$ cat config.mk
export PLATFORM = asap7
export DESIGN_NAME = alarm_controller
export DESIGN_NICKNAME = d
export VERILOG_FILES = /design/src/rtl/alarm_controller.sv
export SDC_FILE = /design/constraint.sdc
export NUM_CORES = 1
export LEC_CHECK = 0
export ABC_AREA = 0
export BUFFER_PORTS_ARGS = -buffer_cell BUFx2_ASAP7_75t_R
export CAP_MARGIN = 20
export CORE_MARGIN = 2
export CORE_UTILIZATION = 31
export CORNER = TC
export DETAILED_ROUTE_END_ITERATION = 7
export GPL_TIMING_DRIVEN = 0
export PLACE_DENSITY_LB_ADDON = 0.12
export SYNTH_ARGS = -nofsm -noshare
export SYNTH_HDL_FRONTEND = slang
export SYNTH_SLANG_ARGS = --single-unit
$ cat constraint.sdc
# times in ps, capacitances in fF
create_clock -name clk -period 231 [get_ports clk]
set_clock_uncertainty 15 [all_clocks]
set_input_delay 46.2 -clock clk [delete_from_list [all_inputs] [get_ports clk]]
set_output_delay 46.2 -clock clk [all_outputs]
set_load 1 [all_outputs]
$ cat src/rtl/alarm_controller.sv
// alarm_controller: multi-channel alarm block.
// Each channel debounces a raw sensor, latches an alarm and waits for its own
// acknowledge. A fixed-priority encoder reports the lowest active channel, and
// a shared siren blinks while any alarm is unacknowledged.
// Optional feature: define ALARM_TIMEOUT_EN to auto-acknowledge a channel that
// stays ACTIVE for TIMEOUT cycles.
module alarm_controller #(
  parameter int NUM_ALARMS = 3,
  parameter int DEBOUNCE   = 4,
  parameter int BLINK_HALF = 2,
  parameter int ID_W       = 2,
  parameter int TIMEOUT    = 16
) (
  input  logic                  clk,
  input  logic                  reset,
  input  logic                  arm,
  input  logic [NUM_ALARMS-1:0] sensor,
  input  logic [NUM_ALARMS-1:0] ack,
  output logic [NUM_ALARMS-1:0] alarm,
  output logic                  any_alarm,
  output logic [ID_W-1:0]       top_id,
  output logic                  siren
);

  typedef enum logic [1:0] {
    IDLE    = 2'd0,
    PENDING = 2'd1,
    ACTIVE  = 2'd2,
    ACKED   = 2'd3
  } state_t;

  // One counter per channel serves both debounce and timeout, so it is sized
  // for the larger of the two terminal counts in every build.
  localparam int CNT_MAX = (TIMEOUT > DEBOUNCE) ? TIMEOUT : DEBOUNCE;
  localparam int CNT_W   = $clog2(CNT_MAX);
  localparam int BCNT_W  = $clog2(BLINK_HALF) + 1;

  localparam logic [CNT_W-1:0]  DEB_LAST = CNT_W'(DEBOUNCE - 1);
`ifdef ALARM_TIMEOUT_EN
  localparam logic [CNT_W-1:0]  TO_LAST  = CNT_W'(TIMEOUT - 1);
`endif
  localparam logic [BCNT_W-1:0] BH_LAST  = BCNT_W'(BLINK_HALF - 1);

  state_t           state      [NUM_ALARMS];
  state_t           next_state [NUM_ALARMS];
  logic [CNT_W-1:0] cnt        [NUM_ALARMS];
  logic [CNT_W-1:0] next_cnt   [NUM_ALARMS];
  logic [BCNT_W-1:0] bcnt;

  // State register: channel FSMs, counters and the registered alarm vector.
  // NOTE: the per-channel arrays are control state, not storage, so every
  // element is explicitly reset; they must never power up mid-sequence.
  always_ff @(posedge clk or negedge reset) begin
    if (!reset) begin
      for (int i = 0; i < NUM_ALARMS; i++) begin
        state[i] <= IDLE;
        cnt[i]   <= '0;
      end
      alarm <= '0;
    end else begin
      // NOTE: non-blocking assignments keep every flop updating from the
      // pre-edge values, independent of statement order.
      for (int i = 0; i < NUM_ALARMS; i++) begin
        state[i] <= next_state[i];
        cnt[i]   <= next_cnt[i];
        alarm[i] <= (next_state[i] == ACTIVE);
      end
    end
  end

  // Next-state logic for every channel; arm=0 overrides everything.
  always_comb begin
    for (int i = 0; i < NUM_ALARMS; i++) begin
      // NOTE: hold-by-default assignments first, so no path leaves a signal
      // unassigned and no latch is inferred.
      next_state[i] = state[i];
      next_cnt[i]   = cnt[i];
      if (!arm) begin
        next_state[i] = IDLE;
        next_cnt[i]   = '0;
      end else begin
        case (state[i])
          IDLE: begin
            if (sensor[i]) begin
              next_state[i] = PENDING;
              next_cnt[i]   = CNT_W'(1);
            end
          end
          PENDING: begin
            if (!sensor[i]) begin
              next_state[i] = IDLE;
              next_cnt[i]   = '0;
            end else if (cnt[i] == DEB_LAST) begin
              next_state[i] = ACTIVE;
              next_cnt[i]   = '0;
            end else begin
              next_cnt[i] = cnt[i] + CNT_W'(1);
            end
          end
          ACTIVE: begin
`ifdef ALARM_TIMEOUT_EN
            if (ack[i] || (cnt[i] == TO_LAST)) begin
              next_state[i] = sensor[i] ? ACKED : IDLE;
              next_cnt[i]   = '0;
            end else begin
              next_cnt[i] = cnt[i] + CNT_W'(1);
            end
`else
            if (ack[i]) begin
              next_state[i] = sensor[i] ? ACKED : IDLE;
              next_cnt[i]   = '0;
            end
`endif
          end
          ACKED: begin
            // A sensor still high after acknowledge must fall before it can
            // raise a new alarm.
            if (!sensor[i]) begin
              next_state[i] = IDLE;
              next_cnt[i]   = '0;
            end
          end
          default: begin
            next_state[i] = IDLE;
            next_cnt[i]   = '0;
          end
        endcase
      end
    end
  end

  // Output decode: summary flag and fixed-priority encoder (lowest index wins).
  always_comb begin
    any_alarm = |alarm;
    top_id    = '0;
    for (int i = NUM_ALARMS - 1; i >= 0; i--) begin
      if (alarm[i]) top_id = ID_W'(i);
    end
  end

  // Siren blinker: half-period BLINK_HALF, silent whenever no alarm is up.
  always_ff @(posedge clk or negedge reset) begin
    if (!reset) begin
      siren <= 1'b0;
      bcnt  <= '0;
    end else if (!any_alarm) begin
      siren <= 1'b0;
      bcnt  <= '0;
    end else if (bcnt == BH_LAST) begin
      siren <= ~siren;
      bcnt  <= '0;
    end else begin
      bcnt <= bcnt + BCNT_W'(1);
    end
  end

endmodule

==> qor.log, run 1 <==
INFO  logic_synthesis synth.lib_cells_used.distinct=24
INFO  sta            fin_ws=-16.5ps
INFO  place          post_dp_cell_area=25.2um2
INFO  job            max_cap_viol_count=0
INFO  logic_synthesis post_synth_most_frequent_cells=26 x INVx1_ASAP7_75t_R, 24 x DFFASRHQNx1_ASAP7_75t_R, 15 x OA21x2_ASAP7_75t_R
INFO  sta            finalSetupViolCount=3
INFO  global_routing vias_in_the_first_global_route=1437
INFO  logic_synthesis most_common_cell_in_the_synthesized_netlist=INVx1_ASAP7_75t_R
INFO  routing        number_of_optimization_iterations_in_the_first_detailed_route_pass=3
INFO  sta            layout_worst_path_cycle_share=107%
INFO  sta            tightest_slew=110ps
INFO  critical_path  worstSetupStartpointType=register
INFO  routing        ant_nets=0
INFO  logic_synthesis yosysTopAreaCell=DFFASRHQNx1_ASAP7_75t_R
INFO  critical_path  timing_worst_setup_path_type=register to output pin
INFO  global_routing globalRouteTotalUtil=3.20%
INFO  finish         final_cell_area=27.5um2
INFO  routing        num_vias=1597
INFO  place          gpl.final_weighted_congestion=0.531
INFO  logic_synthesis syn_area_per_cell=0.132um2
INFO  power          clock_power_share=26.1%
INFO  sta            setup_repair_after_global_routing_missed_its_margin=true
INFO  logic_synthesis post_synth_inst_count=162
INFO  power          power.share.sequential=39.2%
INFO  routing        wire_per_inst=1.45um
INFO  critical_path  critPathCaptureType=output pin
INFO  die            initial_core_util=32.0%
INFO  logic_synthesis mappedNetlistArea=21.4um2
INFO  sta            fin_hold_ws=3.96ps
INFO  clock_tree     clock_sinks=24
INFO  min_path       hold_class=primary input to asynchronous set/reset pin
INFO  power          cellInternalPower=0.000165W
INFO  critical_path  critical_path.slowest_cell=DFFASRHQNx1_ASAP7_75t_R
INFO  finish         drive_above_1_share=37.4%
INFO  critical_path  worstPathCellList=INVx1 -> OR3x1 -> BUFx3
INFO  routing        detailedRoute.firstIterationViolations=33
INFO  logic_synthesis yosys.area.top_type_share=42.4%
INFO  place          numPortBuffers=13
INFO  die            io_pins=16
INFO  clock_tree     cts-root-to-sink-buffers=2
INFO  global_routing maximum_number_of_pins_on_one_net_before_global_route_repair=25
INFO  clock_tree     clock_tree_from_tritoncts=done
INFO  sta            clock.fmax=4040MHz
INFO  clock_tree     cts_bufs_inserted=3
INFO  logic_synthesis proportion_of_synthesized_flip_flops_having_asynchronous_set_or_reset=100%
INFO  global_routing globalRouteOverflowTotal=0
INFO  critical_path  maximum_net_fanout_on_the_critical_path=3
INFO  outcome        outcome=complete, but fails checks
INFO  critical_path  crit_arrival=186ps
INFO  power          worst_ir_drop_vdd=1.91mV
INFO  critical_path  cp_data_required_time=170ps
INFO  global_routing wire_length_of_the_first_global_routing_pass=648um
INFO  outcome        violations=negative setup slack
INFO  die            die_area=152um2
INFO  die            die_height=12.3um
INFO  routing        viasPerCell=5.66
INFO  power          swShare=34.4%
INFO  clock_tree     htree_levels=1
INFO  sta            timing.slew.headroom=65.8%
INFO  finish         ant_cells=0
INFO  power          p_per_area=9150nW/um2
INFO  power          reported_net_switching_power=0.0000866W
INFO  clock_tree     cts.reportedPaths.clkPinSlew=42ps
INFO  clock_tree     worst_skew_pair.late_latency=50ps
INFO  routing        wirelength=408um
INFO  logic_synthesis ys_seq_elements=24
INFO  die            die_w=12.3um
INFO  power          total_leakage_power=21.6nW
INFO  routing        detail_route.drc_violations=0
INFO  power          total_power=0.000252W
INFO  logic_synthesis yosys_most_used_dff=DFFASRHQNx1_ASAP7_75t_R
INFO  place          dpl_worst_slack=-8.02ps
INFO  sta            hold_violations=0
INFO  logic_synthesis synth_seq_area_share=42.4%
INFO  die            rows=30
INFO  finish         final_net_count=232
INFO  sta            slew_violations=0
INFO  finish         syn2layout_area_growth=28.3%
INFO  power          power.combinational.fraction=34.8%
INFO  critical_path  slowest_delay=67ps
INFO  logic_synthesis synthesis.yosys.warnings=1
INFO  die            coreArea=66.9um2
INFO  sta            period_needed=248ps
INFO  logic_synthesis synth_top_cells_by_area=DFFASRHQNx1_ASAP7_75t_R 42%, OA21x2_ASAP7_75t_R 7.1%, INVx1_ASAP7_75t_R 5.3%
INFO  clock_tree     clk_root_buffer_cell=BUFx2_ASAP7_75t_R
INFO  place          hpwl=299um
==> worst max-delay path: cells and delay by family (launching register included) <==
kind / cells / cell delay, ps
simple gates: 1 / 34
flops: 1 / 67
buf+inv: 2 / 36
==> through the flow <==
step	cells	utilization, %	setup TNS, ps
final	282	41.1	-37.7
after CTS	269	39.2	-43.6
after floorplan	185	-	0
after global placement	258	37.6	-14.1
after global routing	282	41.1	-66.1
after detailed placement	258	37.6	-13.3
==> cell usage in the layout, fill, tap and decap left out, drive strengths merged <==
cell type  count
OA21          15
TIEHI         24
OA31           2
AND4          10
NOR2           3
AOI21          2
AO21           9
AND3          11
OR2            1
OR4            2
OAI21          6
AO32           2
NAND2          9
INV           26
OR3           12
NAND3          1
XNOR2          1
DFFASRHQN     24
AO22           3
BUF           46
AND2           7
OA211          6
==> layout make-up <==
cell class / instances / area [um2]
tie cells: 24 / 1.05
multi-input cells: 102 / 10.4
fillers: 391 / 39.4
flip-flops and latches: 24 / 9.10
plain buffers: 8 / 0.846
well taps: 60 / 1.75
clock buffers: 4 / 0.394
repair buffers: 34 / 2.80
inverters: 26 / 1.17
==> registers in the layout, indices dropped and copies added (netlist names) <==
| name | cells |
|---|---|
| bcnt | 2 |
| alarm | 3 |
| state | 6 |
| siren | 1 |
| cnt | 12 |
==> worst paths after layout <==
check                           startpoint  slack, ps   endpoint  depth (start not counted)
worst max-delay path              alarm[1]        -17  any_alarm                          3
worst min register to register     bcnt[1]         53    bcnt[1]                          2
worst max register to register      cnt[0]          8   alarm[2]                          5
max in group asynchronous            reset        167     cnt[3]                          2
worst min-delay path                 reset          4     cnt[6]                          2
min in group clk                       arm          9     cnt[0]                          3
==> power by group through the flow <==
stage               combinational (W)  clock [W]  sequential, W
detailed placement          0.0000574          0       0.000106
floorplan                   0.0000485          0       0.000104
global placement            0.0000570          0       0.000106
global route                0.0000926  0.0000715      0.0000996
CTS                         0.0000642  0.0000670       0.000101
finish                      0.0000875  0.0000656      0.0000986
==> layer usage <==
layer | vias up | routed length (um) | GRT usage (%)
M4 | 9 | 16 | 0.552
M1 | 653 | - | -
M2 | 896 | 169 | 7.17
M7 | - | 0 | 0
M3 | 39 | 202 | 6.34
M5 | 0 | 19 | 1.48
M6 | 0 | 0 | 0
==> logic make-up (layout without fill, tap and decap cells) <==
| logic type | after synthesis | count (layout) | synth area share (%) |
|---|---|---|---|
| simple gates | 56 | 56 | 24.0 |
| compound gates | 45 | 45 | 23.4 |
| buf+inv | 35 | 72 | 9.25 |
| flops | 24 | 24 | 42.4 |
| other cells | 1 | 24 | 0.204 |
| xor+xnor | 1 | 1 | 0.748 |
==> what timing repair did <==
item	4_1_cts	5_1_grt
pin swaps	1	1
endpoints found under the hold margin	26	0
endpoints found under the setup margin	8	13
setup buffers	5	13
gates resized for setup	6	5
hold buffers	3	0
(Power assumes the default switching activity.)
==> run 2: changes to the inputs <==
==> constraint.sdc (replaced) <==
# times in ps, capacitances in fF
create_clock -name clk -period 231 [get_ports clk]
set_clock_uncertainty 15 [all_clocks]
set_input_delay 34.65 -clock clk [delete_from_list [all_inputs] [get_ports clk]]
set_output_delay 34.65 -clock clk [all_outputs]
set_load 1 [all_outputs]
==> qor.log, run 2 (synthesized netlist as in run 1, its figures left out) <==
INFO  outcome        outcome=complete, but fails checks [unchanged]
INFO  outcome        violations=negative setup slack [unchanged]
INFO  routing        detailedRoute.firstIterationViolations=35 [was 33]
INFO  global_routing globalRouteTotalUtil=3.21% [was 3.20%]
INFO  routing        detail_route.drc_violations=0 [unchanged]
INFO  critical_path  crit_cells=3 [unchanged]
INFO  clock_tree     worst_skew_pair.late_latency=49ps [was 50 ps]
INFO  sta            final.setup.tns=-4.80ps [was -37.7 ps]
INFO  clock_tree     clock_tree_from_tritoncts=done [unchanged]
INFO  critical_path  slowest_delay=67ps [about the same]
INFO  clock_tree     htree_levels=1 [unchanged]
INFO  routing        wire_per_inst=1.44um [was 1.45 um]
INFO  critical_path  cp_data_required_time=181ps [was 170 ps]
INFO  clock_tree     clock_sinks=24 [unchanged]
INFO  critical_path  critPathCaptureType=output pin [unchanged]
INFO  power          p_per_area=9110nW/um2 [was 9150 nW/um2]
INFO  critical_path  cp_startpoint=alarm[1] [unchanged]
INFO  place          numPortBuffers=13 [unchanged]
INFO  finish         ant_cells=0 [unchanged]
INFO  clock_tree     clk_root_buffer_cell=BUFx2_ASAP7_75t_R [unchanged]
INFO  die            rows=30 [unchanged]
INFO  power          worst_ir_drop_vdd=1.91mV [about the same]
INFO  routing        number_of_optimization_iterations_in_the_first_detailed_route_pass=3 [unchanged]
INFO  global_routing maximum_number_of_pins_on_one_net_before_global_route_repair=25 [unchanged]
INFO  routing        viasPerCell=5.61 [was 5.66]
INFO  finish         finish.utilization=41.4% [was 41.1%]
INFO  critical_path  critical_path.slowest_cell=DFFASRHQNx1_ASAP7_75t_R [unchanged]
INFO  clock_tree     cts_bufs_inserted=3 [unchanged]
INFO  sta            fin_ws=-4.80ps [was -16.5 ps]
INFO  sta            setup_repair_after_global_routing_missed_its_margin=true [unchanged]
INFO  routing        ant_nets=0 [unchanged]
INFO  critical_path  cp.buffers_inverters=2 [unchanged]
INFO  global_routing vias_in_the_first_global_route=1448 [was 1437]
INFO  die            die_area=152um2 [unchanged]
INFO  finish         final_net_count=235 [was 232]
INFO  die            die_height=12.3um [unchanged]
INFO  critical_path  timing_worst_setup_path_type=register to output pin [unchanged]
INFO  critical_path  reg2regPathDepth=5 [unchanged]
INFO  finish         fillCellCount=394 [was 391]
INFO  sta            hold_violations=0 [unchanged]
INFO  sta            slew_violations=0 [unchanged]
INFO  global_routing wire_length_of_the_first_global_routing_pass=649um [was 648 um]
INFO  critical_path  crit_arrival=186ps [about the same]
INFO  routing        num_vias=1600 [was 1597]
INFO  die            initial_core_util=32.0% [unchanged]
INFO  critical_path  worst_r2r_endpoint=alarm[2] [unchanged]
INFO  critical_path  worstPathCellList=INVx1 -> OR3x1 -> BUFx3 [unchanged]
INFO  die            die_w=12.3um [unchanged]
INFO  critical_path  reg_to_reg_setup_timing_slack=8ps [about the same]
INFO  die            coreArea=66.9um2 [unchanged]
INFO  critical_path  setup.worst_path.end=any_alarm [unchanged]
INFO  finish         seq_area=9.10um2 [unchanged]
INFO  finish         drive_above_1_share=38.2% [was 37.4%]
INFO  finish         mostFrequentLayoutCells=24 x INVx1_ASAP7_75t_R, 24 x BUFx3_ASAP7_75t_R, 24 x DFFASRHQNx1_ASAP7_75t_R, 24 x TIEHIx1_ASAP7_75t_R, 21 x BUFx2_ASAP7_75t_R [was 25 x BUFx3_ASAP7_75t_R, 24 x INVx1_ASAP7_75t_R, 24 x DFFASRHQNx1_ASAP7_75t_R, 24 x TIEHIx1_ASAP7_75t_R, 17 x BUFx2_ASAP7_75t_R]
INFO  routing        wirelength=409um [was 408 um]
INFO  critical_path  r2r-start=cnt[0] [unchanged]
INFO  sta            tightest_slew=109ps [was 110 ps]
INFO  clock_tree     cts.reportedPaths.clkPinSlew=42ps [about the same]
INFO  critical_path  critical_path.top_delay_family=flip-flops [unchanged]
INFO  finish         largestRegisters=cnt x12, state x6, alarm x3 [unchanged]
INFO  sta            clock.fmax=4240MHz [was 4040 MHz]
INFO  critical_path  maximum_net_fanout_on_the_critical_path=3 [unchanged]
INFO  finish         syn2layout_area_growth=29.2% [was 28.3%]
INFO  finish         multi_input_area=10.4um2 [unchanged]
INFO  place          gpl.final_weighted_congestion=0.531 [unchanged]
INFO  die            io_pins=16 [unchanged]
INFO  sta            timing.slew.headroom=65.9% [was 65.8%]
INFO  finish         largest_register_ffs=12 [unchanged]
INFO  place          hpwl=299um [unchanged]
INFO  sta            period_needed=236ps [was 248 ps]
INFO  job            max_cap_viol_count=0 [unchanged]
INFO  finish         max_flop_register=cnt [unchanged]
INFO  clock_tree     cts-root-to-sink-buffers=2 [unchanged]
INFO  place          dpl_worst_slack=-8.02ps [unchanged]
INFO  global_routing globalRouteOverflowTotal=0 [unchanged]
INFO  sta            layout_worst_path_cycle_share=102% [was 107%]
INFO  sta            finalSetupViolCount=1 [was 3]
INFO  critical_path  worstSetupStartpointType=register [unchanged]
INFO  power          total_leakage_power=21.7nW [was 21.6 nW]
INFO  min_path       hold_class=primary input to register [was primary input to asynchronous set/reset pin]
run 2: worst min-delay path by stage:
stage,start,end,slack [ps],cells after the start
finish,sensor[0],state[4],3,3
global route,sensor[0],state[4],0.8,3
CTS,sensor[2],alarm[2],0.04,3
detailed placement,reset,cnt[7],41,1
global placement,reset,cnt[6],41,1
floorplan,reset,alarm[0],-2,0
run 2: metrics by stage:
step           total power, W  std cells  instance area (um2)  hold WS (ps)
3_3_place_gp         0.000163        258                 25.2          40.8
5_1_grt              0.000265        285                 27.7         0.798
3_5_place_dp         0.000163        258                 25.2          40.9
2_1_floorplan        0.000152        185                 22.5         -1.51
6_report             0.000253        285                 27.7          3.31
4_1_cts              0.000233        271                 26.4        0.0443
run 2: repair_timing:
action,4_1_cts,5_1_grt
hold buffers,5,1
hold endpoints to repair,27,1
endpoints found under the setup margin,6,12
gates resized for setup,6,4
setup buffers,5,13
pin swaps,1,1
run 2: area by class of cell:
cell class | instances | share of cell area, %
plain buffers | 8 | 3.05
repair buffers | 37 | 10.8
tie cells | 24 | 3.79
multi-input cells | 102 | 37.6
well taps | 60 | 6.31
inverters | 26 | 4.21
clock buffers | 4 | 1.42
flip-flops and latches | 24 | 32.8
run 2: power breakdown:
group	total (W)	internal, W	switching [W]	leakage, nW
registers	0.0000986	0.0000885	0.0000100	3.54
clock network	0.0000655	0.0000280	0.0000375	0.443
logic	0.0000884	0.0000491	0.0000392	17.7
run 2: per-layer routing:
metal / share of wire [%] / vias to the layer above / routed length, um / track usage [%]
M7: 0 / - / 0 / 0
M6: 0 / 0 / 0 / 0
M5: 4.4 / 0 / 18 / 1.48
M4: 3.7 / 9 / 15 / 0.552
M3: 50 / 34 / 204 / 6.38
M2: 42 / 898 / 170 / 7.17
M1: - / 659 / - / -
run 2: tightest hold or removal path, stage by stage:
cell	delay (ps)
BUFx2_ASAP7_75t_R	15
BUFx2_ASAP7_75t_R	23
AND4x1_ASAP7_75t_R	18
==> run 3: changes to the inputs <==
--- a/config.mk
+++ b/config.mk
@@ -5,10 +5,10 @@
 export SDC_FILE = /design/constraint.sdc
 export NUM_CORES = 1
 export LEC_CHECK = 0
-export ABC_AREA = 0
+export ABC_AREA = 1
 export BUFFER_PORTS_ARGS = -buffer_cell BUFx2_ASAP7_75t_R
 export CAP_MARGIN = 20
-export CORE_MARGIN = 2
+export CORE_MARGIN = 1.2
 export CORE_UTILIZATION = 31
 export CORNER = TC
 export DETAILED_ROUTE_END_ITERATION = 7
==> qor.log, run 3 <==
INFO  outcome        outcome=complete, but fails checks [unchanged]
INFO  outcome        violations=negative setup slack [unchanged]
INFO  sta            period_needed=234ps [was 236 ps]
INFO  clock_tree     clock_sinks=24 [unchanged]
INFO  power          worst_ir_drop_vdd=1.94mV [was 1.91 mV]
INFO  logic_synthesis mappedNetlistArea=24.3um2 [was 21.4 um2]
INFO  critical_path  critical-path-top-cell-by-count=BUFx3_ASAP7_75t_R
INFO  logic_synthesis synth_seq_area_share=37.5% [was 42.4%]
INFO  global_routing vias_in_the_first_global_route=1456 [was 1448]
INFO  global_routing maximum_number_of_pins_on_one_net_before_global_route_repair=25 [unchanged]
INFO  die            die_area=127um2 [was 152 um2]
INFO  die            die_w=11.3um [was 12.3 um]
INFO  sta            clock.fmax=4280MHz [was 4240 MHz]
INFO  critical_path  cp_data_required_time=181ps [about the same]
INFO  logic_synthesis most_common_cell_in_the_synthesized_netlist=INVx1_ASAP7_75t_R [unchanged]
INFO  logic_synthesis yosys.area.top_type_share=37.5% [was 42.4%]
INFO  finish         largestRegisters=cnt x12, state x6, alarm x3 [unchanged]
INFO  sta            layout_worst_path_cycle_share=101% [was 102%]
INFO  finish         fillCellCount=438 [was 394]
INFO  job            max_cap_viol_count=0 [unchanged]
INFO  critical_path  critical_path.top_delay_family=flip-flops [unchanged]
INFO  critical_path  worstSetupStartpointType=register [unchanged]
INFO  critical_path  timing_worst_setup_path_type=register to output pin [unchanged]
INFO  place          gpl.final_weighted_congestion=0.515 [was 0.531]
INFO  routing        detail_route.drc_violations=0 [unchanged]
INFO  clock_tree     cts-root-to-sink-buffers=2 [unchanged]
INFO  power          total_power=0.000200W [was 0.000253 W]
INFO  clock_tree     clk_root_buffer_cell=BUFx2_ASAP7_75t_R [unchanged]
INFO  critical_path  maximum_net_fanout_on_the_critical_path=3 [unchanged]
INFO  critical_path  critPathCaptureType=output pin [unchanged]
INFO  logic_synthesis yosys_most_used_dff=DFFASRHQNx1_ASAP7_75t_R [unchanged]
INFO  routing        detailedRoute.firstIterationViolations=34 [was 35]
INFO  global_routing globalRouteTotalUtil=3.87% [was 3.21%]
INFO  routing        num_vias=1545 [was 1600]
INFO  sta            tightest_slew=109ps [about the same]
INFO  routing        viasPerCell=5.10 [was 5.61]
INFO  critical_path  cp.buffers_inverters=2 [unchanged]
INFO  finish         drive_above_1_share=30.5% [was 38.2%]
INFO  place          hpwl=294um [was 299 um]
INFO  logic_synthesis post_synth_inst_count=182 [was 162]
INFO  routing        m4_wirelength=16um [was 15 um]
INFO  clock_tree     clock_tree_from_tritoncts=done [unchanged]
INFO  critical_path  critical_path.slowest_cell=DFFASRHQNx1_ASAP7_75t_R [unchanged]
INFO  logic_synthesis ys_seq_elements=24 [unchanged]
INFO  die            io_pins=16 [unchanged]
INFO  routing        wire_per_inst=1.23um [was 1.44 um]
INFO  sta            timing.slew.headroom=65.8% [was 65.9%]
INFO  critical_path  slowest_delay=68ps [was 67 ps]
INFO  clock_tree     worst_skew_pair.late_latency=50ps [was 49 ps]
INFO  power          total_leakage_power=22.4nW [was 21.7 nW]
INFO  clock_tree     htree_levels=1 [unchanged]
INFO  finish         max_flop_register=cnt [unchanged]
INFO  die            coreArea=76.0um2 [was 66.9 um2]
INFO  sta            fin_hold_ws=4.15ps [was 3.31 ps]
INFO  sta            hold_violations=0 [unchanged]
INFO  finish         mostFrequentLayoutCells=27 x NAND2x1_ASAP7_75t_R, 26 x INVx1_ASAP7_75t_R, 24 x DFFASRHQNx1_ASAP7_75t_R, 24 x TIEHIx1_ASAP7_75t_R, 19 x OAI21x1_ASAP7_75t_R [was 24 x INVx1_ASAP7_75t_R, 24 x BUFx3_ASAP7_75t_R, 24 x DFFASRHQNx1_ASAP7_75t_R, 24 x TIEHIx1_ASAP7_75t_R, 21 x BUFx2_ASAP7_75t_R]
INFO  logic_synthesis synthesis.yosys.warnings=1 [unchanged]
INFO  routing        m3RoutedLength=185um [was 204 um]
INFO  finish         layout.cells.most_common=NAND2x1_ASAP7_75t_R
INFO  routing        number_of_optimization_iterations_in_the_first_detailed_route_pass=3 [unchanged]
INFO  logic_synthesis post_synth_most_frequent_cells=29 x INVx1_ASAP7_75t_R, 27 x NAND2x1_ASAP7_75t_R, 24 x DFFASRHQNx1_ASAP7_75t_R [was 26 x INVx1_ASAP7_75t_R, 24 x DFFASRHQNx1_ASAP7_75t_R, 15 x OA21x2_ASAP7_75t_R]
INFO  finish         largest_register_ffs=12 [unchanged]
INFO  sta            slew_violations=0 [unchanged]
INFO  logic_synthesis synth_top_cells_by_area=DFFASRHQNx1_ASAP7_75t_R 37%, NAND2x1_ASAP7_75t_R 9.7%, OAI21x1_ASAP7_75t_R 9.1% [was DFFASRHQNx1_ASAP7_75t_R 42%, OA21x2_ASAP7_75t_R 7.1%, INVx1_ASAP7_75t_R 5.3%]
INFO  logic_synthesis synth.lib_cells_used.distinct=25 [was 24]
INFO  die            rows=32 [was 30]
INFO  global_routing globalRouteOverflowTotal=0 [unchanged]
INFO  finish         stdcell_count=303 [was 285]
INFO  clock_tree     cts.reportedPaths.clkPinSlew=41ps [was 42 ps]
INFO  power          p_per_area=6650nW/um2 [was 9110 nW/um2]
INFO  place          dpl_worst_slack=-1.62ps [was -8.02 ps]
INFO  die            initial_core_util=31.9% [was 32.0%]
INFO  die            die_height=11.3um [was 12.3 um]
INFO  logic_synthesis syn_area_per_cell=0.133um2 [was 0.132 um2]
INFO  finish         ant_cells=0 [unchanged]
INFO  critical_path  worstPathCellList=BUFx3 -> AND3x1 -> BUFx3 [was INVx1 -> OR3x1 -> BUFx3]
INFO  routing        ant_nets=0 [unchanged]
INFO  sta            fin_ws=-2.53ps [was -4.80 ps]
INFO  sta            finalSetupViolCount=2 [was 1]
INFO  place          dp.cells=283 [was 258]
INFO  finish         syn2layout_area_growth=24.1% [was 29.2%]
INFO  clock_tree     cts_bufs_inserted=3 [unchanged]
INFO  sta            setup_repair_after_global_routing_missed_its_margin=true [unchanged]
INFO  critical_path  crit_arrival=184ps [was 186 ps]
INFO  routing        wirelength=374um [was 409 um]
INFO  routing        route.layer.m2.wl=160um [was 170 um]
INFO  global_routing wire_length_of_the_first_global_routing_pass=629um [was 649 um]
INFO  finish         final_net_count=249 [was 235]
INFO  min_path       hold_class=primary input to register [unchanged]
INFO  logic_synthesis yosysTopAreaCell=DFFASRHQNx1_ASAP7_75t_R [unchanged]
INFO  logic_synthesis proportion_of_synthesized_flip_flops_having_asynchronous_set_or_reset=100% [unchanged]
INFO  place          numPortBuffers=14 [was 13]
-- run 3: power by group --
group / internal (W) / total (W) / switching (W)
combinational: 0.0000209 / 0.0000530 / 0.0000321
clock: 0.0000280 / 0.0000663 / 0.0000382
sequential: 0.0000755 / 0.0000811 / 0.00000559
-- run 3: layer usage --
| layer | vias up | part of all wire (%) | track usage [%] |
|---|---|---|---|
| M5 | 0 | 3.2 | 1.40 |
| M2 | 843 | 43 | 8.54 |
| M3 | 34 | 49 | 7.77 |
| M7 | - | 0 | 0 |
| M6 | 0 | 0 | 0 |
| M4 | 13 | 4.3 | 1.09 |
| M1 | 655 | - | - |
-- run 3: worst min-delay path: cells and delay by family --
kind	cells	cell delay, ps
buffers and inverters	3	44
AOI/OAI and AO/OA	1	12
-- run 3: metrics by stage --
step / area, um2 / TNS, ps / utilization, %
after floorplan: 25.3 / 0 / -
after global placement: 28.2 / -7.53 / 37.1
after detailed placement: 28.2 / -4.15 / 37.1
after CTS: 29.3 / -15.7 / 38.6
after global routing: 30.1 / -41.8 / 39.6
final: 30.1 / -4.98 / 39.6
-- run 3: area by class of cell --
cell class	instances	area, um2	share of cell area (%)
flip-flops and latches	24	9.10	30.2
repair buffers	30	2.52	8.37
tie cells	24	1.05	3.48
plain buffers	2	0.292	0.968
clock buffers	4	0.394	1.31
well taps	64	1.87	6.19
inverters	36	1.84	6.10
multi-input cells	119	13.1	43.4
-- run 3: final timing paths --
kind | from | end | slack, ps | cells past startpoint
min in group asynchronous | reset | cnt[1] | 8 | 3
max in group asynchronous | reset | alarm[2] | 162 | 3
setup reg to reg | state[1] | cnt[1] | 12 | 5
hold reg to reg | cnt[8] | cnt[8] | 50 | 1
hold / removal | arm | state[1] | 4 | 4
setup / recovery | alarm[1] | top_id[1] | -3 | 3
-- run 3: cells by family (layout without fill, tap and decap cells) --
family                    Yosys count  after routing  share of synthesized area (%)
xor gates and xnor gates            3              3                           1.98
and+or+nand+nor                    75             75                           32.2
buffers and inverters              38             72                           8.58
AOI/OAI and AO/OA                  41             41                           19.6
DFF                                24             24                           37.5
other                               1             24                          0.180
-- run 3: timing repair --
item | in CTS | in global routing
setup buffers | 4 | 8
resized for setup | 5 | 2
hold buffers | 4 | 0
endpoints found under the setup margin | 7 | 12
pin swaps | 1 | 0
hold endpoints to repair | 32 | 0
